### src/rtl/fifo_rr_drain.sv
// ---------------------------------------------------------------------------
// fifo_rr_drain
//
// Drain stage sitting behind two FIFOs. A round-robin arbiter chooses which
// FIFO head to pop each cycle, and the popped entry is written into a 2-entry
// skid buffer whose oldest entry drives a registered valid/ready stream.
// Pops depend only on the buffer occupancy, the arbiter history and the
// source valids, never on out_ready, so the consumer's ready timing does not
// reach back into the FIFO occupancy logic.
//
// Ports:
//   clk        - clock, all state updates on the rising edge
//   rst_n      - asynchronous active-low reset
//   flush      - synchronous discard of all buffered entries
//   src0_valid - FIFO 0 non-empty
//   src0_data  - FIFO 0 head entry
//   src0_pop   - dequeue FIFO 0 this cycle
//   src1_valid - FIFO 1 non-empty
//   src1_data  - FIFO 1 head entry
//   src1_pop   - dequeue FIFO 1 this cycle
//   out_valid  - oldest buffered entry is valid
//   out_ready  - consumer accepts out_data this cycle
//   out_data   - oldest buffered entry
//   out_src    - which FIFO out_data came from
// ---------------------------------------------------------------------------
module fifo_rr_drain #(
   parameter int DATA_WIDTH = 70
) (
   input  logic                  clk,
   input  logic                  rst_n,
   input  logic                  flush,
   input  logic                  src0_valid,
   input  logic [DATA_WIDTH-1:0] src0_data,
   output logic                  src0_pop,
   input  logic                  src1_valid,
   input  logic [DATA_WIDTH-1:0] src1_data,
   output logic                  src1_pop,
   output logic                  out_valid,
   input  logic                  out_ready,
   output logic [DATA_WIDTH-1:0] out_data,
   output logic                  out_src
);

   // Each buffered entry carries its data with the source index in bit 0.
   logic [1:0]          count_q, count_d;
   logic                lastGrant_q, lastGrant_d;
   logic [DATA_WIDTH:0] entry0_q, entry0_d;
   logic [DATA_WIDTH:0] entry1_q, entry1_d;

   logic                space;
   logic                grantVld;
   logic                grantIdx;
   logic                enq;
   logic                deq;
   logic [DATA_WIDTH:0] popEntry;

   // Arbitration and pop generation. Pops are held off while reset is
   // asserted so the FIFOs are never dequeued during reset.
   always_comb begin
      space    = (count_q < 2'd2) & ~flush & rst_n;
      grantVld = 1'b0;
      grantIdx = 1'b0;
      if (src0_valid && src1_valid) begin
         grantVld = 1'b1;
         grantIdx = ~lastGrant_q;
      end else if (src0_valid) begin
         grantVld = 1'b1;
         grantIdx = 1'b0;
      end else if (src1_valid) begin
         grantVld = 1'b1;
         grantIdx = 1'b1;
      end
      src0_pop = space & grantVld & ~grantIdx;
      src1_pop = space & grantVld & grantIdx;
      enq      = src0_pop | src1_pop;
      popEntry = grantIdx ? {src1_data, 1'b1} : {src0_data, 1'b0};
      // A flush discards the whole buffer, so an accept in that cycle is moot.
      deq      = (count_q != 2'd0) & out_ready & ~flush;
   end

   // Next-state for the skid buffer. A new entry lands in entry0 whenever
   // entry0 is empty or being consumed in the same cycle; otherwise it waits
   // in entry1. When full, a dequeue shifts entry1 forward.
   always_comb begin
      count_d     = count_q;
      entry0_d    = entry0_q;
      entry1_d    = entry1_q;
      lastGrant_d = enq ? grantIdx : lastGrant_q;
      if (flush) begin
         count_d = 2'd0;
      end else begin
         case (count_q)
            2'd0: begin
               if (enq) begin
                  entry0_d = popEntry;
                  count_d  = 2'd1;
               end
            end
            2'd1: begin
               if (enq && !deq) begin
                  entry1_d = popEntry;
                  count_d  = 2'd2;
               end else if (enq && deq) begin
                  entry0_d = popEntry;
               end else if (deq) begin
                  count_d = 2'd0;
               end
            end
            2'd2: begin
               if (deq) begin
                  entry0_d = entry1_q;
                  count_d  = 2'd1;
               end
            end
            default: count_d = count_q;
         endcase
      end
   end

   // Control state. last grant resets to source 1 so that source 0 wins the
   // first tie after reset.
   always_ff @(posedge clk or negedge rst_n) begin
      if (!rst_n) begin
         count_q     <= 2'd0;
         lastGrant_q <= 1'b1;
      end else begin
         count_q     <= count_d;
         lastGrant_q <= lastGrant_d;
      end
   end

   // Entry storage is qualified by count, so it needs no reset.
   always_ff @(posedge clk) begin
      entry0_q <= entry0_d;
      entry1_q <= entry1_d;
   end

   assign out_valid = (count_q != 2'd0);
   assign out_data  = entry0_q[DATA_WIDTH:1];
   assign out_src   = entry0_q[0];

endmodule

### config.mk
export PLATFORM = asap7
export DESIGN_NAME = fifo_rr_drain
export DESIGN_NICKNAME = d
export VERILOG_FILES = /design/src/rtl/fifo_rr_drain.sv
export SDC_FILE = /design/constraint.sdc
export NUM_CORES = 1
export LEC_CHECK = 0
export BUFFER_PORTS_ARGS = -buffer_cell BUFx2_ASAP7_75t_R
export CAP_MARGIN = 20
export CORE_MARGIN = 2
export CORE_UTILIZATION = 30
export CORNER = TC
export DETAILED_ROUTE_END_ITERATION = 6
export PLACE_DENSITY_LB_ADDON = 0.2
export SYNTH_ARGS = -nofsm -noshare
export SYNTH_HDL_FRONTEND = slang
export SYNTH_SLANG_ARGS = --single-unit
### constraint.sdc
# times in ps, capacitances in fF
create_clock -name clk -period 370 [get_ports clk]
set_clock_uncertainty 15 [all_clocks]
set_input_delay 0 -clock clk [delete_from_list [all_inputs] [get_ports clk]]
set_output_delay 0 -clock clk [all_outputs]
set_load 0.5 [all_outputs]
**Word level (Yosys, flattened, before mapping)**

Index checks and enable logic that the tools add are counted.
Widths: inputs -> output; s select.

- Register bits after elaboration: 145
- Bits in latches: 0
- RAM bits: 0
- Bits in read-only memories: 0
- Bits of input ports: 146
- Output and inout port bits: 74
- Logic and storage cells: 55
- Memories: 0

- Add/subtract/negate cells: 0
- Multiply operators: 0
- Divide/modulo/power cells: 0
- Order comparisons: 1
- Equal/unequal tests: 10
- Shift operators: 0
- Mux-type cells: 18
- Bitwise operators: 11
- Reductions and logical operators: 11

Operators by type and width:

| operator | number |
|---|---|
| $mux 71 | 5 |
| $pmux 71 s3 | 1 |
| $mux 2 | 6 |
| $ne 2x2->1 const B | 4 |
| $ne 4x4->1 const B | 2 |
| $and 1x1->1 | 7 |
| $ne 3x3->1 const B | 2 |
| $pmux 2 s3 | 1 |
| $reduce_and 6->1 | 1 |
| $mux 1 | 5 |
| $reduce_and 5->1 | 1 |
| $reduce_bool 4->1 | 1 |
| $logic_and 1x1->1 | 3 |
| $not 1->1 | 3 |
| $reduce_and 3->1 | 1 |
| $reduce_bool 3->1 | 1 |
| $eq 2x1->1 const B | 1 |
| $eq 2x2->1 const B | 1 |
| $logic_not 2->1 | 1 |
| $lt 2x2->1 const B | 1 |
| $reduce_bool 2->1 | 1 |
| $logic_not 1->1 | 1 |
| $or 1x1->1 | 1 |

**Longest topological paths before layout**

Gate-level depths: netlist of the first run.

- Depth in word-level cells: 11
- Gate-level depth with buffers: 7
- Gate-level depth less buffers: 4

**Worst setup path after synthesis of the first run**

No wires, ideal clock.

- Path type: register to register
- From: register count_q[1]
- To: register entry0_q[9]
- Setup time: 19.8 ps
- Arrival: 256.5 ps
- Data required time: 335.2 ps
- Path slack: 78.8 ps
- Cell stages (with the launch flop): 8
- Buffers on the path: 3
- Clock period less this slack: 291.2 ps
- Path through: DFFASRHQNx1 -> INVx1 -> BUFx2 -> AOI21x1 -> OAI21x1 -> BUFx12f -> BUFx12f -> AO31x2

- Longest elaborated chain between the ends: 9
- Elaborated cells on any way between the ends: 23
- Those cells by class: order compare (1); eq/ne (6); mux (1); bitwise (8); reduce/logical (7)

Ends and longest elaborated chain:

| what | line | RTL |
|---|---|---|
| start: declaration | 45 | `logic [1:0] count_q, count_d;` |
| start signal: assignment | 127 | `count_q <= count_d;` |
| $lt 2x2->1 | 60 | `space = (count_q < 2'd2) & ~flush & rst_n;` |
| $and 1x1->1 (2 in a row) | 60 |  |
| $and 1x1->1 | 73, 74 |  |
| $and 1x1->1 (on tied branches) | 73, 74 |  |
| $or 1x1->1 | 75 | `enq = src0_pop \| src1_pop;` |
| $logic_and 1x1->1 (on tied branches) | 103, 100 |  |
| $ne 2x2->1 (no line) | - |  |
| $reduce_and 6->1 (no line) | - |  |
| end signal: assignment | 134 | `entry0_q <= entry0_d;` |
| end: declaration | 47 | `logic [DATA_WIDTH:0] entry0_q, entry0_d;` |

Parallel ways exist; a longest one is shown, timed or not.
A chain may end at the register's enable or synchronous reset.

**Worst setup path after layout of the first run**

- From: register count_q[0]
- To: register entry1_q[36]

- Longest elaborated chain between the ends: 8
- Elaborated cells on any way between the ends: 14
- Those cells by class: order compare (1); eq/ne (1); bitwise (8); reduce/logical (4)

Ends and longest elaborated chain:

| what | line | RTL |
|---|---|---|
| $lt 2x2->1 | 60 |  |
| $and 1x1->1 (2 in a row) | 60 |  |
| $and 1x1->1 | 73, 74 |  |
| $and 1x1->1 (on tied branches) | 73, 74 |  |
| $or 1x1->1 | 75 |  |
| $logic_and 1x1->1 | 100 | `if (enq && !deq) begin` |
| $reduce_and 3->1 (no line) * | - |  |
| end signal: assignment | 135 | `entry1_q <= entry1_d;` |
| end: declaration | 48 | `logic [DATA_WIDTH:0] entry1_q, entry1_d;` |

Every way passes the cells marked *; elsewhere a longest branch is shown, timed or not.

==> metrics.md, run 1 <==
| Metric | Value |
|---|---|
| Post-synthesis simple-gate area fraction | 0.107 |
| P_sw | ~550 uW |
| Pins Over Slew Limit | 0 |
| Vias in the first global route | roughly 9900 |
| Post-synth cell types | 23 |
| P_leak | 159 nW |
| Setup repair after global routing missed its margin | false |
| Synth Register Bits | 145 |
| Hold Worst Slack | -22.0 ps |
| Antenna viol nets, final | 0 |
| Ys Warns | 1 |
| Register area share after synthesis | 0.335 |
| Status | finished, violations left |
| Pwr dens | between 10000 and 15000 nW/um^2 |
| Relative slew slack | 0.424 |
| # rows | 75 |
| Net Sw Frac | 0.268 |
| Max-cap violations | 0 |
| Endpoints failing setup | 0 |
| Drt drc | 0 |
| Clk root buf | BUFx4 |
| Compound-Gate Fraction of Synth Area | 0.454 |
| Placed insts | approximately 1200 |
| Vias per cell | roughly 6.7 |
| # diodes | 0 |
| Gr usage total | 0.0741 |
| # H-tree levels | 4 |
| CTS tree | built |
| Combinational family with the most area after synthesis | compound AO/OA/AOI/OAI gates |
| Fmax | 2800 MHz |
| Logic pwr share | 0.380 |
| Post-synthesis xor/xnor area fraction | 0 |
| Clock share of power | 0.255 |
| Largest area contributor in the netlist | DFFHQNx1 |
| Largest cells by area after synthesis | DFFHQNx1 33%, OA211x2 13%, AO31x2 13% |
| Avg Cell Area, Syn | between 0.1 and 0.15 sq um |
| Critical Path RT | 427 ps |
| Iter 0 DRT Violations | 311 |
| Setup crit start kind | flop |
| Area share of fa/ha/maj cells after synthesis | 0 |
| First-pass GRT wire length | between 5000 and 6000 microns |
| WS Path Type | reg2reg |
| Die Width | about 25 microns |
| Largest net degree at the start of global routing | 95 |
| DIE AREA | between 600 and 700 sq um |
| Fillcell total | 2281 |
| Final non-filler cell total | around 1800 |
| Final hold viol count | 8 |
| Hpwl dp | between 2000 and 2500 microns |
| CP arrival | ~410 ps |
| Pre-antenna DRT Iters | 4 |
| Yosys top cell area share | 0.326 |
| Routed WL | between 4000 and 5000 microns |
| Worst slew pin tran | 184 ps |
| Die height | around 25 microns |
| Clk Latency, worst-skew pair | 86 ps |
| Clk slew on worst S/H paths | about 15 ps |
| Clock sink count | 145 |
| Mapped Area | 127 sq um |
| Syn Inst Count | 920 |
| Share of post-route cells with drive strength above 1 | 0.688 |
| GP Congestion | ~0.52 |
| Fin crit period | ~360 ps |
| Total grt overflow | 0 |
| Core region area | a little over 400 sq um |
| Fin crit share | 0.964 |
| Starting Density | 0.306 |
| Critical path capture point type | flop |
| Pint | around 1.5 mW |
| IO Port Bufs | 219 |
| Commonest non-fill, non-tap cell in the layout | BUFx2 |
| Commonest non-fill, non-tap cells in the layout | 771 x BUFx2, 142 x OA211x2, 142 x DFFHQNx1 |
| Drt wl/cell | roughly 2.2 microns |
| Max clock buf depth | 2 |
| Maximum vdd drop | approximately 0.0031 V |
| Nets | ~1800 |
| Worst-path fanout max | 48 |
| Failing checks | hold timing |
| Routed vias | 12100 |
| Min-Delay Path Class | in2reg |
| Num CTS Buffers | 17 |
| Top-Level Pins | between 200 and 250 |
| Synthesis-to-finish area growth | 48.0% |
| Total Neg Setup Slack | 0 ps |
| Seq pwr share | 0.365 |
==> metrics by stage <==
step | power (mW) | utilization | hold WS (ps) | setup WS (ps) | area, sq um
final | 2.06 | 0.453 | -22.0 | 13.4 | 188
after global routing | 2.13 | 0.453 | -27.2 | 10.1 | 188
after CTS | 1.95 | 0.399 | -61.2 | 41.9 | 165
after detailed placement | 1.33 | 0.340 | -18.4 | 55.4 | 141
after global placement | 1.33 | 0.340 | -18.4 | 59.4 | 141
after floorplan | 1.20 | - | -41.7 | 78.8 | 127
==> path summary, 6_finish.rpt <==
path | startpoint | end | slack, ps | cells after the start
setup / recovery | count_q[0]$_DFFE_PN0P_ | entry1_q[36]$_DFFE_PP_ | 13 | 7
hold / removal | src1_data[44] | entry0_q[45]$_DFFE_PP_ | -22 | 4
setup reg to reg | count_q[0]$_DFFE_PN0P_ | entry1_q[36]$_DFFE_PP_ | 13 | 7
hold reg to reg | entry1_q[0]$_DFFE_PP_ | entry1_q[0]$_DFFE_PP_ | 51 | 2
max in group asynchronous | rst_n | lastGrant_q$_DFFE_PN1P_ | 300 | 8
min in group asynchronous | rst_n | count_q[0]$_DFFE_PN0P_ | 6 | 8
==> per-layer routing <==
layer,routed length [microns],GRT usage,part of all wire
M7,0,0,0
M3,1950,0.149,0.49
M4,371,0.0255,0.093
M2,1470,0.156,0.37
M6,0,0,0
M5,223,0.0311,0.056
==> power groups by stage <==
stage / sequential [mW] / combinational, mW / clock, mW
floorplan: 0.761 / 0.441 / 0
global placement: 0.766 / 0.561 / 0
detailed placement: 0.765 / 0.561 / 0
CTS: 0.751 / 0.665 / 0.532
global route: 0.759 / 0.824 / 0.547
finish: 0.753 / 0.782 / 0.525
==> registers in the layout, indices dropped and copies added (netlist names) <==
name and count:
entry0_q 71, entry1_q 71, count_q 2, lastGrant_q 1
==> area by class of cell <==
type | count | area [sq um] | area share
Tie cell | 3 | 0.131 | 0.000698
Multi-Input combinational cell | 588 | 71.5 | 0.381
Timing Repair Buffer | 799 | 59.7 | 0.318
Sequential cell | 145 | 42.5 | 0.226
Inverter | 78 | 3.44 | 0.0183
Clock inverter | 3 | 0.219 | 0.00116
Clock buffer | 29 | 5.95 | 0.0317
Tap cell | 150 | 4.37 | 0.0233
==> repair_timing <==
action | CTS | global route
resized for setup | 0 | 5
setup endpoints to repair | 0 | 32
hold endpoints to repair | 146 | 140
hold buffers | 251 | 300
setup buffers | 0 | 3
==> cells by family after synthesis <==
| logic type | after synthesis |
|---|---|
| flip-flops | 145 |
| buffers and inverters | 186 |
| other | 1 |
| AO/OA/AOI/OAI | 433 |
| AND/OR/NAND/NOR | 155 |
==> worst max-delay path, stage by stage, from the launching register on <==
cell	delay, ps
DFFASRHQNx1	71
OR2x2	30
OR5x1	67
BUFx3	32
BUFx6f	30
NAND2x1	27
OA21x2	25
BUFx2	18
==> synthesized netlist by cell type <==
cell	n
OAI21x1	2
AO221x1	70
BUFx2	87
BUFx6f	2
OR2x2	2
AOI221x1	1
OA211x2	142
AND2x2	4
INVx1	78
AO21x1	71
AO31x2	70
TIEHIx1	1
AND3x1	1
DFFHQNx1	142
OR5x1	2
AOI21x1	2
BUFx12f	8
BUFx3	11
DFFASRHQNx1	3
OR3x1	1
NAND2x1	143
OA21x2	75
NOR2x1	2
Note: power is estimated with default switching activity, not from simulation.
==> run 2, diff against run 1 <==
--- a/config.mk
+++ b/config.mk
@@ -7,6 +7,7 @@
 export LEC_CHECK = 0
 export BUFFER_PORTS_ARGS = -buffer_cell BUFx2_ASAP7_75t_R
 export CAP_MARGIN = 20
+export CORE_ASPECT_RATIO = 0.5
 export CORE_MARGIN = 2
 export CORE_UTILIZATION = 30
 export CORNER = TC
==> metrics.md, run 2 (same netlist as run 1, synthesis figures left out) <==
| Metric | Value |
|---|---|
| Setup repair after global routing missed its margin | false (unchanged) |
| IO Port Bufs | 219 (unchanged) |
| Critical Path RT | 420 ps (was 427 ps) |
| Post_cts resized | 0 (unchanged) |
| GP Congestion | 0.542 (was 0.523) |
| Reg2reg path depth | 7 (unchanged) |
| Setup crit start kind | flop (unchanged) |
| Largest net degree at the start of global routing | 81 (was 95) |
| Net Sw Frac | 0.269 (was 0.268) |
| Clock share of power | 0.285 (was 0.255) |
| Status | finished, final reports clean (was finished, violations left) |
| Commonest non-fill, non-tap cell in the layout | BUFx2 (unchanged) |
| Slowest stage cell, crit path | DFFASRHQNx1 (unchanged) |
| Cells along the critical path | OA211x2 > AOI21x1 > BUFx3 > OAI21x1 > BUFx6f > AO31x2 > BUFx2 (was OR2x2 > OR5x1 > BUFx3 > BUFx6f > NAND2x1 > OA21x2 > BUFx2) |
| Iter 0 DRT Violations | 305 (was 311) |
| Top-Level Pins | 220 (unchanged) |
| Clk Latency, worst-skew pair | 79 ps (was 86 ps) |
| Final non-filler cell total | 1706 (was 1795) |
| Hold Worst Slack | 0.622 ps (was -22.0 ps) |
| Max-cap violations | 0 (unchanged) |
| Pwr dens | 11500 nW/um^2 (was 11000 nW/um^2) |
| Fin crit period | 354 ps (was 357 ps) |
| Clk root buf | BUFx8 (was BUFx4) |
| Gr usage total | 0.0735 (was 0.0741) |
| WS Path Type | reg2reg (unchanged) |
| Pint | 1.53 mW (was 1.51 mW) |
| CP arrival | 404 ps (was 414 ps) |
| Worst-path fanout max | 38 (was 48) |
| # rows | 53 (was 75) |
| First-pass GRT wire length | 5710 microns (was 5670 microns) |
| Buf/Inv on CP | 3 (unchanged) |
| Nets | 1707 (was 1778) |
| Num CTS Buffers | 17 (unchanged) |
| Share of post-route cells with drive strength above 1 | 0.670 (was 0.688) |
| Pre-CTS setup slack | 34.7 ps (was 55.4 ps) |
| Drt drc | 0 (unchanged) |
| Biggest regs | entry0_q: 71 flops, entry1_q: 71 flops, count_q: 2 flops (unchanged) |
| Pre-antenna DRT Iters | 4 (unchanged) |
| Max clock buf depth | 2 (unchanged) |
| Synthesis-to-finish area growth | 43.7% (was 48.0%) |
| # H-tree levels | 4 (unchanged) |
| Finished Cell Area | 182 sq um (was 188 sq um) |
| Worst slew pin tran | 182 ps (was 184 ps) |
| Core region area | 415 sq um (was 414 sq um) |
| Family with the most delay on the worst path | compound AO/OA/AOI/OAI gates (was simple AND/OR/NAND/NOR gates) |
| Antenna viol nets, final | 0 (unchanged) |
| # diodes | 0 (unchanged) |
| Clock sink count | 145 (unchanged) |
| Critical path capture point type | flop (unchanged) |
| Routed WL | 3980 microns (was 4010 microns) |
| Placed standard-cell area | 140 sq um (was 141 sq um) |
| Fin worst setup slack | 15.8 ps (was 13.4 ps) |
| Fmax | 2820 MHz (was 2800 MHz) |
| Total grt overflow | 0 (unchanged) |
| Logic pwr share | 0.355 (was 0.380) |
| Relative slew slack | 0.432 (was 0.424) |
| Total Neg Setup Slack | 0 ps (unchanged) |
| Vias per cell | 7.03 (was 6.73) |
| Placed insts | 1186 (was 1208) |
| Drt wl/cell | 2.33 microns (was 2.23 microns) |
| DIE AREA | 614 sq um (was 604 sq um) |
| Clk slew on worst S/H paths | 12 ps (was 15 ps) |
| Hpwl dp | 2380 microns (was 2410 microns) |
| Commonest non-fill, non-tap cells in the layout | 714 x BUFx2, 143 x NAND2x1, 142 x OA211x2, 142 x DFFHQNx1, 76 x INVx1 (was 771 x BUFx2, 142 x OA211x2, 142 x DFFHQNx1) |
| Worst Hold Depth | 5 (was 4) |
| P_sw | 562 uW (was 552 uW) |
| Maximum vdd drop | 0.00545 V (was 0.00308 V) |
| Pins Over Slew Limit | 0 (unchanged) |
| Starting Density | 0.306 (about the same) |
| Total Power | 2.09 mW (was 2.06 mW) |
| Seq pwr share | 0.361 (was 0.365) |
| Final hold viol count | 0 (was 8) |
| Vias in the first global route | 10600 (was 9884) |
| Core Util, Final | 0.440 (was 0.453) |
| Min-Delay Path Class | in2reg (unchanged) |
| Endpoints failing setup | 0 (unchanged) |
| Fin crit share | 0.957 (was 0.964) |
| Routed vias | 12000 (was 12100) |
| Die Width | 33.1 microns (was 24.6 microns) |
| Die height | 18.5 microns (was 24.6 microns) |
| CTS tree | built (unchanged) |
| P_leak | 153 nW (was 159 nW) |
| Crit. path cell count | 7 (unchanged) |
| Slowest stage delay, CP | 76 ps (was 71 ps) |
[run 2: cell types whose count changed in the layout (fill, tap and decap cells not counted), moves of 12 or more]
cell,previous run,this run
BUFx10,19,5
BUFx16f,1,16
BUFx2,771,714
BUFx3,19,7
[run 2: final timing paths]
check / endpoint / start / slack, ps
worst min-delay path: lastGrant_q$_DFFE_PN1P_ / src1_valid / 0.6
min in group asynchronous: count_q[0]$_DFFE_PN0P_ / rst_n / 15
max in group asynchronous: lastGrant_q$_DFFE_PN1P_ / rst_n / 291
worst max register to register: entry0_q[66]$_DFFE_PP_ / count_q[1]$_DFFE_PN0P_ / 16
worst min register to register: entry1_q[0]$_DFFE_PP_ / entry1_q[0]$_DFFE_PP_ / 52
worst max-delay path: entry0_q[66]$_DFFE_PP_ / count_q[1]$_DFFE_PN0P_ / 16
[run 2: worst reg2reg max path: stages (launching register included)]
cell,delay [ps]
DFFASRHQNx1,76
OA211x2,41
AOI21x1,16
BUFx3,39
OAI21x1,31
BUFx6f,48
AO31x2,59
BUFx2,17
[run 2: what timing repair did]
item                      CTS  global route
setup buffers               0             0
hold buffers              247           242
hold endpoints to repair  147            85
[run 2: power groups by stage]
stage                     Sequential, mW  Combinational [mW]  Clock [mW]
after detailed placement           0.766               0.562           0
after global placement             0.766               0.557           0
after CTS                          0.754               0.664       0.601
after floorplan                    0.761               0.441           0
after global routing               0.761               0.776       0.616
final                              0.755               0.742       0.595
[run 2: area by class of cell]
type                       instances  area (sq um)
clock buffer                      30          7.00
tie                                3         0.131
tap                              133          3.88
timing repair buffer             728          54.1
multi-input combinational        588          71.3
sequential                       145          42.5
inverter                          78          3.44
clock inverter                     1         0.102
fill                            2084           232
[run 2: layer usage]
layer  track usage  wire (microns)  up-vias
M1               -               -     4657
M2           0.138            1310     6396
M3           0.162            2080      708
M4          0.0201             275      232
M5          0.0366             318        0
M6               0               0        0
M7               0               0        -
